<file path="config.mk">
export PLATFORM = asap7
export DESIGN_NAME = hp_fb_scanout
export DESIGN_NICKNAME = d
export VERILOG_FILES = /design/src/rtl/vga_pkg.sv /design/src/rtl/vga_timing.sv /design/src/rtl/hp_fb_scanout.sv
export SDC_FILE = /design/constraint.sdc
export NUM_CORES = 1
export LEC_CHECK = 0
export BUFFER_PORTS_ARGS = -buffer_cell BUFx2_ASAP7_75t_R
export CAP_MARGIN = 15
export CORE_UTILIZATION = 40
export CORNER = TC
export DETAILED_ROUTE_END_ITERATION = 7
export SLEW_MARGIN = 10
export SYNTH_ARGS = -nofsm -noshare
export SYNTH_HDL_FRONTEND = slang
export SYNTH_SLANG_ARGS = --single-unit
</file>
<file path="constraint.sdc">
# times in ps, capacitances in fF
create_clock -name clk -period 670 [get_ports clk]
set_input_delay 134 -clock clk [delete_from_list [all_inputs] [get_ports clk]]
set_output_delay 134 -clock clk [all_outputs]
set_load 5 [all_outputs]
</file>
<file path="src/rtl/vga_pkg.sv">
// vga_pkg: default 640x480@60 timing, HP image window size and the pipeline record shared by
// the scanout top and its timing generator.
package vga_pkg;
    localparam int H_ACTIVE_DEF = 640;
    localparam int H_FP_DEF     = 16;
    localparam int H_SYNC_DEF   = 96;
    localparam int H_BP_DEF     = 48;
    localparam int V_ACTIVE_DEF = 480;
    localparam int V_FP_DEF     = 10;
    localparam int V_SYNC_DEF   = 2;
    localparam int V_BP_DEF     = 33;
    localparam int WIN_W        = 512;
    localparam int WIN_H        = 256;
    localparam int CNT_W        = 11;
    localparam int PIPE         = 3;
    localparam logic SYNC_ACTIVE = 1'b0;

    typedef struct packed {
        logic hs;
        logic vs;
        logic de;
        logic vb;
        logic win;
    } vid_t;

    localparam vid_t VID_RST = '{hs: ~SYNC_ACTIVE, vs: ~SYNC_ACTIVE, de: 1'b0, vb: 1'b0, win: 1'b0};
endpackage

</file>
<file path="src/rtl/vga_timing.sv">
// vga_timing: free-running h/v counters with raw (undelayed) sync, active-area and vblank decode.
module vga_timing
    import vga_pkg::*;
#(
    parameter int H_ACTIVE = H_ACTIVE_DEF,
    parameter int H_FP     = H_FP_DEF,
    parameter int H_SYNC   = H_SYNC_DEF,
    parameter int H_BP     = H_BP_DEF,
    parameter int V_ACTIVE = V_ACTIVE_DEF,
    parameter int V_FP     = V_FP_DEF,
    parameter int V_SYNC   = V_SYNC_DEF,
    parameter int V_BP     = V_BP_DEF
) (
    input  logic             clk,
    input  logic             rst_n,
    output logic [CNT_W-1:0] h_cnt,
    output logic [CNT_W-1:0] v_cnt,
    output logic             hs,
    output logic             vs,
    output logic             act,
    output logic             vb
);
    localparam int H_TOTAL = H_ACTIVE + H_FP + H_SYNC + H_BP;
    localparam int V_TOTAL = V_ACTIVE + V_FP + V_SYNC + V_BP;
    localparam logic [CNT_W-1:0] HS_ON  = CNT_W'(H_ACTIVE + H_FP);
    localparam logic [CNT_W-1:0] HS_OFF = CNT_W'(H_ACTIVE + H_FP + H_SYNC);
    localparam logic [CNT_W-1:0] VS_ON  = CNT_W'(V_ACTIVE + V_FP);
    localparam logic [CNT_W-1:0] VS_OFF = CNT_W'(V_ACTIVE + V_FP + V_SYNC);

    always_ff @(posedge clk) begin
        if (!rst_n) begin
            h_cnt <= '0;
            v_cnt <= '0;
        end else if (h_cnt == CNT_W'(H_TOTAL - 1)) begin
            h_cnt <= '0;
            v_cnt <= (v_cnt == CNT_W'(V_TOTAL - 1)) ? '0 : v_cnt + CNT_W'(1);
        end else begin
            h_cnt <= h_cnt + CNT_W'(1);
        end
    end

    assign hs  = (h_cnt >= HS_ON && h_cnt < HS_OFF) ? SYNC_ACTIVE : ~SYNC_ACTIVE;
    assign vs  = (v_cnt >= VS_ON && v_cnt < VS_OFF) ? SYNC_ACTIVE : ~SYNC_ACTIVE;
    assign act = h_cnt < CNT_W'(H_ACTIVE) && v_cnt < CNT_W'(V_ACTIVE);
    assign vb  = v_cnt >= CNT_W'(V_ACTIVE);
endmodule

</file>
<file path="src/rtl/hp_fb_scanout.sv">
// hp_fb_scanout: reads the 512x256 mono HP image out of the frame buffer, centred in the VGA
// frame, serialises each byte MSB first and delays all video signals to line up with the pixels.
module hp_fb_scanout
    import vga_pkg::*;
#(
    parameter int ADDR_WIDTH = 14,
    parameter int H_ACTIVE   = H_ACTIVE_DEF,
    parameter int H_FP       = H_FP_DEF,
    parameter int H_SYNC     = H_SYNC_DEF,
    parameter int H_BP       = H_BP_DEF,
    parameter int V_ACTIVE   = V_ACTIVE_DEF,
    parameter int V_FP       = V_FP_DEF,
    parameter int V_SYNC     = V_SYNC_DEF,
    parameter int V_BP       = V_BP_DEF,
    parameter int WIN_X      = 64,
    parameter int WIN_Y      = 112
) (
    input  logic                  clk,
    input  logic                  rst_n,
    output logic [ADDR_WIDTH-1:0] raddr,
    input  logic [7:0]            rdata,
    output logic                  hsync,
    output logic                  vsync,
    output logic                  de,
    output logic                  pixel,
    output logic                  vblank
);
    logic [CNT_W-1:0]  h_cnt, v_cnt, x, y;
    logic              hs, vs, act, vb, win, fetch;
    logic [1:0]        ld;
    logic [7:0]        shreg;
    vid_t              cur;
    vid_t [PIPE-1:0]   pipe;

    vga_timing #(
        .H_ACTIVE(H_ACTIVE), .H_FP(H_FP), .H_SYNC(H_SYNC), .H_BP(H_BP),
        .V_ACTIVE(V_ACTIVE), .V_FP(V_FP), .V_SYNC(V_SYNC), .V_BP(V_BP)
    ) u_timing (
        .clk(clk), .rst_n(rst_n), .h_cnt(h_cnt), .v_cnt(v_cnt),
        .hs(hs), .vs(vs), .act(act), .vb(vb)
    );

    // Underflow wraps to a large unsigned value, so a single compare bounds each side.
    assign x     = h_cnt - CNT_W'(WIN_X);
    assign y     = v_cnt - CNT_W'(WIN_Y);
    assign win   = x < CNT_W'(WIN_W) && y < CNT_W'(WIN_H);
    assign fetch = win && x[2:0] == 3'd0;
    assign cur   = '{hs: hs, vs: vs, de: act, vb: vb, win: win};

    always_ff @(posedge clk) begin
        if (!rst_n) begin
            raddr <= '0;
            ld    <= '0;
            shreg <= '0;
            pipe  <= {PIPE{VID_RST}};
        end else begin
            if (fetch)
                raddr <= ADDR_WIDTH'({y[7:0], x[8:3]});
            ld    <= {ld[0], fetch};
            shreg <= ld[1] ? rdata : {shreg[6:0], 1'b0};
            pipe  <= {pipe[PIPE-2:0], cur};
        end
    end

    assign hsync  = pipe[PIPE-1].hs;
    assign vsync  = pipe[PIPE-1].vs;
    assign de     = pipe[PIPE-1].de;
    assign vblank = pipe[PIPE-1].vb;
    assign pixel  = shreg[7] & pipe[PIPE-1].win;
endmodule

</file>
Word level (Yosys, flattened, before mapping)
Cells that the tools add are included.
- flip-flop bits (word level): 61
- latch bits: 0
- RAM bits: 0
- ROM bits: 0
- input port bits: 10
- output and inout bits: 19
- logic and storage cells: 50
- memories kept: 0
- $add $sub $neg: 4
- multipliers: 0
- div/mod/pow operators: 0
- order comparisons: 9
- equality and inequality tests: 2
- shift-type cells: 0
- multiplexer cells: 4
- bitwise logic cells: 2
- reduce and logical (&&, ||, !) cells: 8
- operator list (cell ; number):
    $lt A11 B10 Y1 const B ; 3
    $lt A11 B9 Y1 const B ; 3
    $add A11 B1 Y11 const B ; 2
    $eq A11 B10 Y1 const B ; 2
    $ge A11 B9 Y1 const B ; 2
    $sub A11 B7 Y11 const B ; 2
    $ge A11 B10 Y1 const B ; 1
    $mux W11 ; 1
    $mux W8 ; 1
    $logic_and A1 B1 Y1 ; 5
    $logic_not A3 Y1 ; 1
    $mux W1 ; 2
    $reduce_and A2 Y1 ; 1
    $reduce_or A2 Y1 ; 1
    $and A1 B1 Y1 ; 1
    $not A1 Y1 ; 1

Logic depth before layout (Yosys ltp)
Gate-level depths: netlist of the first run.
- word-level depth: 4
- depth in mapped cells: 6
- mapped depth without buffers: 4

Modules after synthesis
A second synthesis of the first run with hierarchy kept.
- cells, all modules: 289
- area, all modules: 39.220 um2
- modules (own cells, without submodules) (module ; times used ; cells an instance ; area an instance (um2) ; sequential area each (um2)):
    hp_fb_scanout ; 1 ; 158 ; 22.774 ; 11.372
    vga_timing ; 1 ; 131 ; 16.446 ; 6.415

Worst setup path before layout of the first run
Ideal clock, no wire load.
- kind: register to register
- start point: reg u_timing.h_cnt[1]
- end point: reg u_timing.v_cnt[8]
- library setup time: 21.4 ps
- arrival: 269.4 ps
- required time: 648.6 ps
- slack: 379.2 ps
- cell stages (with the launch flop): 6
- buffers on the path: 1
- period minus slack after synthesis: 290.8 ps
- path through: DFFHQNx1 -> OR5x2 -> OR4x2 -> BUFx6f -> OR5x1 -> OAI21x1
- word-level cells in the longest chain between the ends: 1
- RTL lines (what ; line ; RTL):
    from (decl) ; vga_timing.sv:16 ; output logic [CNT_W-1:0] h_cnt,
    from (signal assigned) ; vga_timing.sv:38 ; h_cnt <= h_cnt + CNT_W'(1);
    $eq A11 B10 Y1 ; vga_timing.sv:34 ; end else if (h_cnt == CNT_W'(H_TOTAL - 1)) begin
    to (signal assigned) ; vga_timing.sv:36 ; v_cnt <= (v_cnt == CNT_W'(V_TOTAL - 1)) ? '0 : v_cnt + CNT_W'(1);
    to (decl) ; vga_timing.sv:17 ; output logic [CNT_W-1:0] v_cnt,
No other way between the ends.
A chain may end at the register's enable or synchronous reset.

==> results of run 1 <==
registers in the layout, summed over array words and instances (netlist names):
signal          count
u_timing.v_cnt     11
hsync               1
vsync               1
raddr              14
pipe               11
ld                  2
de                  1
u_timing.h_cnt     11
shreg               8
vblank              1
power by group:
group          internal [mW]  leakage [nW]  switching, mW  total (mW)
combinational        0.00223          24.6        0.00413     0.00638
sequential             0.108          13.3       0.000891       0.108
clock                 0.0397          2.00         0.0382      0.0779
path summary, 6_finish.rpt:
| check | from | end | slack, ps | cells past startpoint |
|---|---|---|---|---|
| min | pipe[2]$_SDFF_PN0_ | pipe[7]$_SDFF_PN0_ | 44 | 1 |
| max reg2reg | u_timing.v_cnt[4]$_SDFFE_PN0P_ | raddr[2]$_SDFFE_PN0P_ | 359 | 4 |
| min reg2reg | pipe[2]$_SDFF_PN0_ | pipe[7]$_SDFF_PN0_ | 44 | 1 |
| max | rst_n | u_timing.v_cnt[8]$_SDFFE_PN0P_ | 314 | 4 |
cell families (layout without fill, tap and decap cells):
group                  after synthesis  count (layout)  synth area share
AND/OR/NAND/NOR                    122             122            0.2954
AO/OA/AOI/OAI                       37              37            0.1145
buffers and inverters               53              77           0.07758
flip-flops                          61              61            0.4551
XOR/XNOR                            14              14           0.05744
layout by cell type, fill, tap and decap left out:
cell,Yosys,routed
OA31x2,2,2
AND2x2,12,12
OR2x2,6,6
BUFx4f,0,1
AND5x1,2,2
OR4x2,1,1
INVx1,34,34
OA21x2,1,1
OR4x1,17,17
AND3x1,23,23
OA211x2,12,12
NOR2x1,9,9
BUFx2,16,38
OR3x1,12,12
DFFHQNx1,61,61
AND4x1,2,2
NOR3x1,3,3
OR5x2,2,2
XNOR2x2,9,9
XOR2x2,5,5
OR5x1,7,7
NAND2x1,26,26
AOI21x1,2,2
BUFx24,0,1
INVx3,0,2
AO21x1,1,1
OAI21x1,19,19
BUFx10,0,1
through the flow:
step	worst slack [ps]	instances	cell area [sq um]
3_5_place_dp	246.0	368	41.68
2_1_floorplan	379.2	287	39.09
4_1_cts	313.5	383	43.32
3_3_place_gp	246.5	368	41.68
6_report	313.8	383	43.32
5_1_grt	304.5	383	43.32
worst register-to-register path, stage delays in order (launching register included):
cell	delay (ps)
DFFHQNx1	97
OA31x2	54
XNOR2x2	26
AND4x1	72
OA211x2	48
metal layers:
metal | global-route usage | share of wire | up-vias
M1 | - | - | 1012
M2 | 0.1243 | 0.41 | 1232
M3 | 0.1152 | 0.48 | 96
M4 | 0.02053 | 0.066 | 28
M5 | 0.02576 | 0.037 | 0
M6 | 0 | 0 | 0
M7 | 0 | 0 | -
final cells by class:
type	instances	area (sq um)	area share
clock inverter	2	0.1458	0.003366
timing repair buffer	28	2.041	0.04712
tap	72	2.100	0.04847
inverter	34	1.487	0.03433
sequential	61	17.79	0.4106
multi-input combinational	173	18.27	0.4217
clock buffer	13	1.487	0.03433
==> results.yml, run 1 <==
logic_synthesis:
  yosys.area.top_type: "DFFHQNx1"
  synth_seq_cells: 61
  synth.most_common_cell: "DFFHQNx1"
  netlist_top_cells_area: "DFFHQNx1, NAND2x1, OAI21x1, AND3x1, OR4x1"
  synthArstFlopShare: 0
  synth_nets: 297
  netlist_instances: 287
  syn_area_per_cell_sq_um: 0.1362
  synth_cell_types: 26
  syn_area_sq_um: 39.09
  ys_top_cells_by_count: "DFFHQNx1, INVx1, NAND2x1, AND3x1, OAI21x1"
  yosys.area.top_type_share: 0.4551
  synth_top_flop_cell: "DFFHQNx1"
  yosysSeqAreaShare: 0.4551
  ys_warn_count: 1
global_routing:
  grt_overflow: 0
  grt_pass1_vias: 2297
  track_usage: 0.05825
  grt_max_degree: 44
  grt_first_pass_wirelength_um: 1039
cts:
  cts_setup_buffers: 0
  cts_max_level: 3
  clock_path_buffers: 2
  cts-root-buf: "BUFx2"
  cts_resized: 0
  clk_latency_ps: 61
  cts_sinks: 61
  cts_tree: "done"
  numCtsBuffers: 9
  clk_pin_slew_ps: 30
  holdBufCountCts: 0
route:
  m2_length_um: 256
  dr.pass1.iters: 2
  m3RoutedLength_um: 302
  drt-initial-drc-count: 24
  postRouteAntennaNets: 0
  wl_m4_um: 41
  via_count: 2368
  wl_per_cell_um: 1.627
  drcViolationCount: 0
  wl_um: 623
  via_per_inst: 6.183
setup_path:
  slowest_stage: "INVx1"
  critical_path_class: "in -> reg"
  crit_fanout: 43
  crit_arrival_ps: 399
  crit_family: "buffers and inverters"
  cp-start-kind: "primary input"
  path_buf_inv: 2
  worstPathCellList: "BUFx2 -> INVx1 -> OR5x1 -> OAI21x1"
  cp_data_required_time_ps: 713
  slowest_delay_ps: 105
  critPathCaptureType: "flip-flop"
run:
  drv_cap: 0
layout:
  syn2layout_area_growth_pct: 10.82
  final_layout_size_suffix_gt1_frac: 0.2990
  antenna_cells: 0
  num-fill-cells: 484
  final_nets: 317
  fin_util: 0.4534
status:
  status: "complete, no violations"
die:
  rows: 36
  die_x_um: 11.89
  die_h_um: 11.89
  start_util: 0.4092
  die-area_sq_um: 141.3
  ios: 29
  core_sq_um: 95.53
power_and_ir_drop:
  ir_drop_mv: 1.335
  power_leakage_nw: 39.90
  power_mw: 0.1928
  pwr_density_cell_nw_per_um2: 4450
sta:
  hold_violations: 0
  slew_headroom: 0.4974
  setup_viol: 0
  holdWs_ps: 44.09
  tightest_slew_ps: 160.8
  fin_tns_setup_ps: 0
  rsz0062_at_grt: "no"
  post-route-period-util: 0.5317
  period_minus_slack_ps: 356.2
  fmax_mhz: 2807
  slew_violations: 0
  finClkSkew_ps: 5.749
placement:
  dp_hpwl_um: 436.8
  placement.io_buffers: 28
  gp_congestion: 0.5204
min_path:
  hp-class: "reg -> reg"
Power figures use the tool's default switching activity.
==> run 2, diff against run 1 <==
clock period = 295 ps   (was 670 ps; I/O delays follow)
==> run 2 against run 1 <==
Sequential power increased by 130%. Via count is 5.4% higher. Cell area up 4.9%. Global-route usage increased by 0.15 points. Worst setup slack lost 300 ps. Die area is the same. Critical path type is now reg -> reg.
==> results.yml, run 2 (synthesis gave the netlist of run 1 again) <==
sta:
  post-route-period-util: 0.9395
  hold_violations: 0
  fin_tns_setup_ps: 0
  slew_headroom: 0.5169
  period_minus_slack_ps: 277.2
  rsz0062_at_grt: "no"
  slew_violations: 0
  finClkSkew_ps: 7.094
  fin_ws_ps: 17.84
  setup_viol: 0
  fmax_mhz: 3608
  tightest_slew_ps: 154.6
global_routing:
  grt_overflow: 0
  track_usage: 0.05974
  grt_first_pass_wirelength_um: 1060
  grt_pass1_vias: 2429
  grt_max_degree: 20
cts:
  cts_sinks: 61
  cts_max_level: 3
  clock_path_buffers: 2
  clk_latency_ps: 65
  numCtsBuffers: 9
  cts_tree: "done"
  clk_pin_slew_ps: 39
  cts-root-buf: "BUFx2"
layout:
  num-fill-cells: 510
  top_register: "raddr"
  final_layout_size_suffix_gt1_frac: 0.3453
  finalNonFillerCells: 405
  fin_util: 0.4756
  layout_common_cells: "DFFHQNx1, BUFx2, INVx1"
  mostFrequentLayoutCell: "DFFHQNx1"
  largest_reg_flops: 14
  syn2layout_area_growth_pct: 16.23
  multi_input_area_sq_um: 18.27
  seq_area_sq_um: 17.79
  antenna_cells: 0
  final_nets: 338
route:
  dr.pass1.iters: 2
  drt-initial-drc-count: 88
  wl_per_cell_um: 1.610
  wl_um: 652
  drcViolationCount: 0
  via_per_inst: 6.160
  postRouteAntennaNets: 0
  via_count: 2495
die:
  die-area_sq_um: 141.3
  ios: 29
  die_h_um: 11.89
  start_util: 0.4092
  core_sq_um: 95.53
  rows: 36
  die_x_um: 11.89
setup_path:
  crit_fanout: 14
  rrSetupSlack_ps: 18
  crit_start: "u_timing.h_cnt[8]$_SDFF_PP0_"
  cp_data_required_time_ps: 345
  critPathCaptureType: "flip-flop"
  critical_path_class: "reg -> reg"
  rr_worst_depth: 4
  worst_r2r_endpoint: "raddr[7]$_SDFFE_PN0P_"
  crit_arrival_ps: 327
  regToRegStartpoint: "u_timing.h_cnt[8]$_SDFF_PP0_"
  cp-start-kind: "flip-flop"
min_path:
  hp-class: "in -> reg"
  hp-start: "rdata[4]"
  holdPathStages: 4
  min_delay_worst_endpoint: "shreg[4]$_SDFF_PN0_"
placement:
  place_inst: 388
  post-place-ws_ps: 22.17
  dp_hpwl_um: 478.4
  gp_congestion: 0.5329
  placement.io_buffers: 28
power_and_ir_drop:
  pwr_density_cell_nw_per_um2: 9873
  power_leakage_nw: 43.76
  ir_drop_mv: 3.048
run:
  drv_cap: 0
status:
  status: "complete, no violations"
-- run 2: changes by cell type in the layout (fill, tap and decap cells not counted), sizes merged --
cell | previous run | this run
BUF | 41 | 59
INV | 36 | 39
CKINVDC | 0 | 1
-- run 2: per-stage QoR --
stage          cell area [sq um]  total power, mW  hold WS, ps
4_1_cts                    45.36           0.4513        3.773
5_1_grt                    45.43           0.4593        16.38
3_3_place_gp               43.43           0.2740        45.74
3_5_place_dp               43.43           0.2741        46.15
2_1_floorplan              39.09           0.2693        45.68
6_report                   45.43           0.4485        22.77
-- run 2: worst max-delay path, stage by stage, from the launching register on --
cell and delay [ps]:
DFFHQNx1 73, AND3x1 31, XOR2x2 37, AND4x1 73
OA211x2 45
-- run 2: timing repair --
action | CTS | global route
hold endpoints to repair | 0 | 1
setup buffers | 0 | 0
resized for setup | 0 | 0
hold buffers | 0 | 1
-- run 2: worst max path at each step --
stage	end	slack, ps	depth (start not counted)
floorplan	u_timing.v_cnt[8]$_SDFFE_PN0P_	4	5
global placement	u_timing.v_cnt[8]$_SDFFE_PN0P_	28	4
detailed placement	raddr[1]$_SDFFE_PN0P_	22	4
CTS	raddr[7]$_SDFFE_PN0P_	18	4
global route	raddr[11]$_SDFFE_PN0P_	9	4
finish	raddr[7]$_SDFFE_PN0P_	18	4
-- run 2: layer usage --
layer	wire [um]	part of all wire	track usage	vias up
M4	36	0.055	0.02140	28
M5	27	0.041	0.02725	0
M1	-	-	-	1055
M7	0	0	0	-
M6	0	0	0	0
M3	337	0.52	0.1265	78
M2	251	0.38	0.1165	1334
-- run 2: power by group --
group	total, mW	switching (mW)	leakage, nW	internal [mW]
Sequential	0.244	0.000701	13.3	0.244
Combinational	0.0184	0.0113	28.3	0.00711
Clock	0.186	0.108	2.11	0.0771
-- run 2: cell type report --
cell class | instances | area share
Clock buffer | 10 | 0.02407
Inverter | 34 | 0.03273
Sequential cell | 61 | 0.3915
Timing Repair Buffer | 49 | 0.08504
Clock inverter | 6 | 0.01829
Multi-Input combinational cell | 173 | 0.4021
Tap cell | 72 | 0.04621
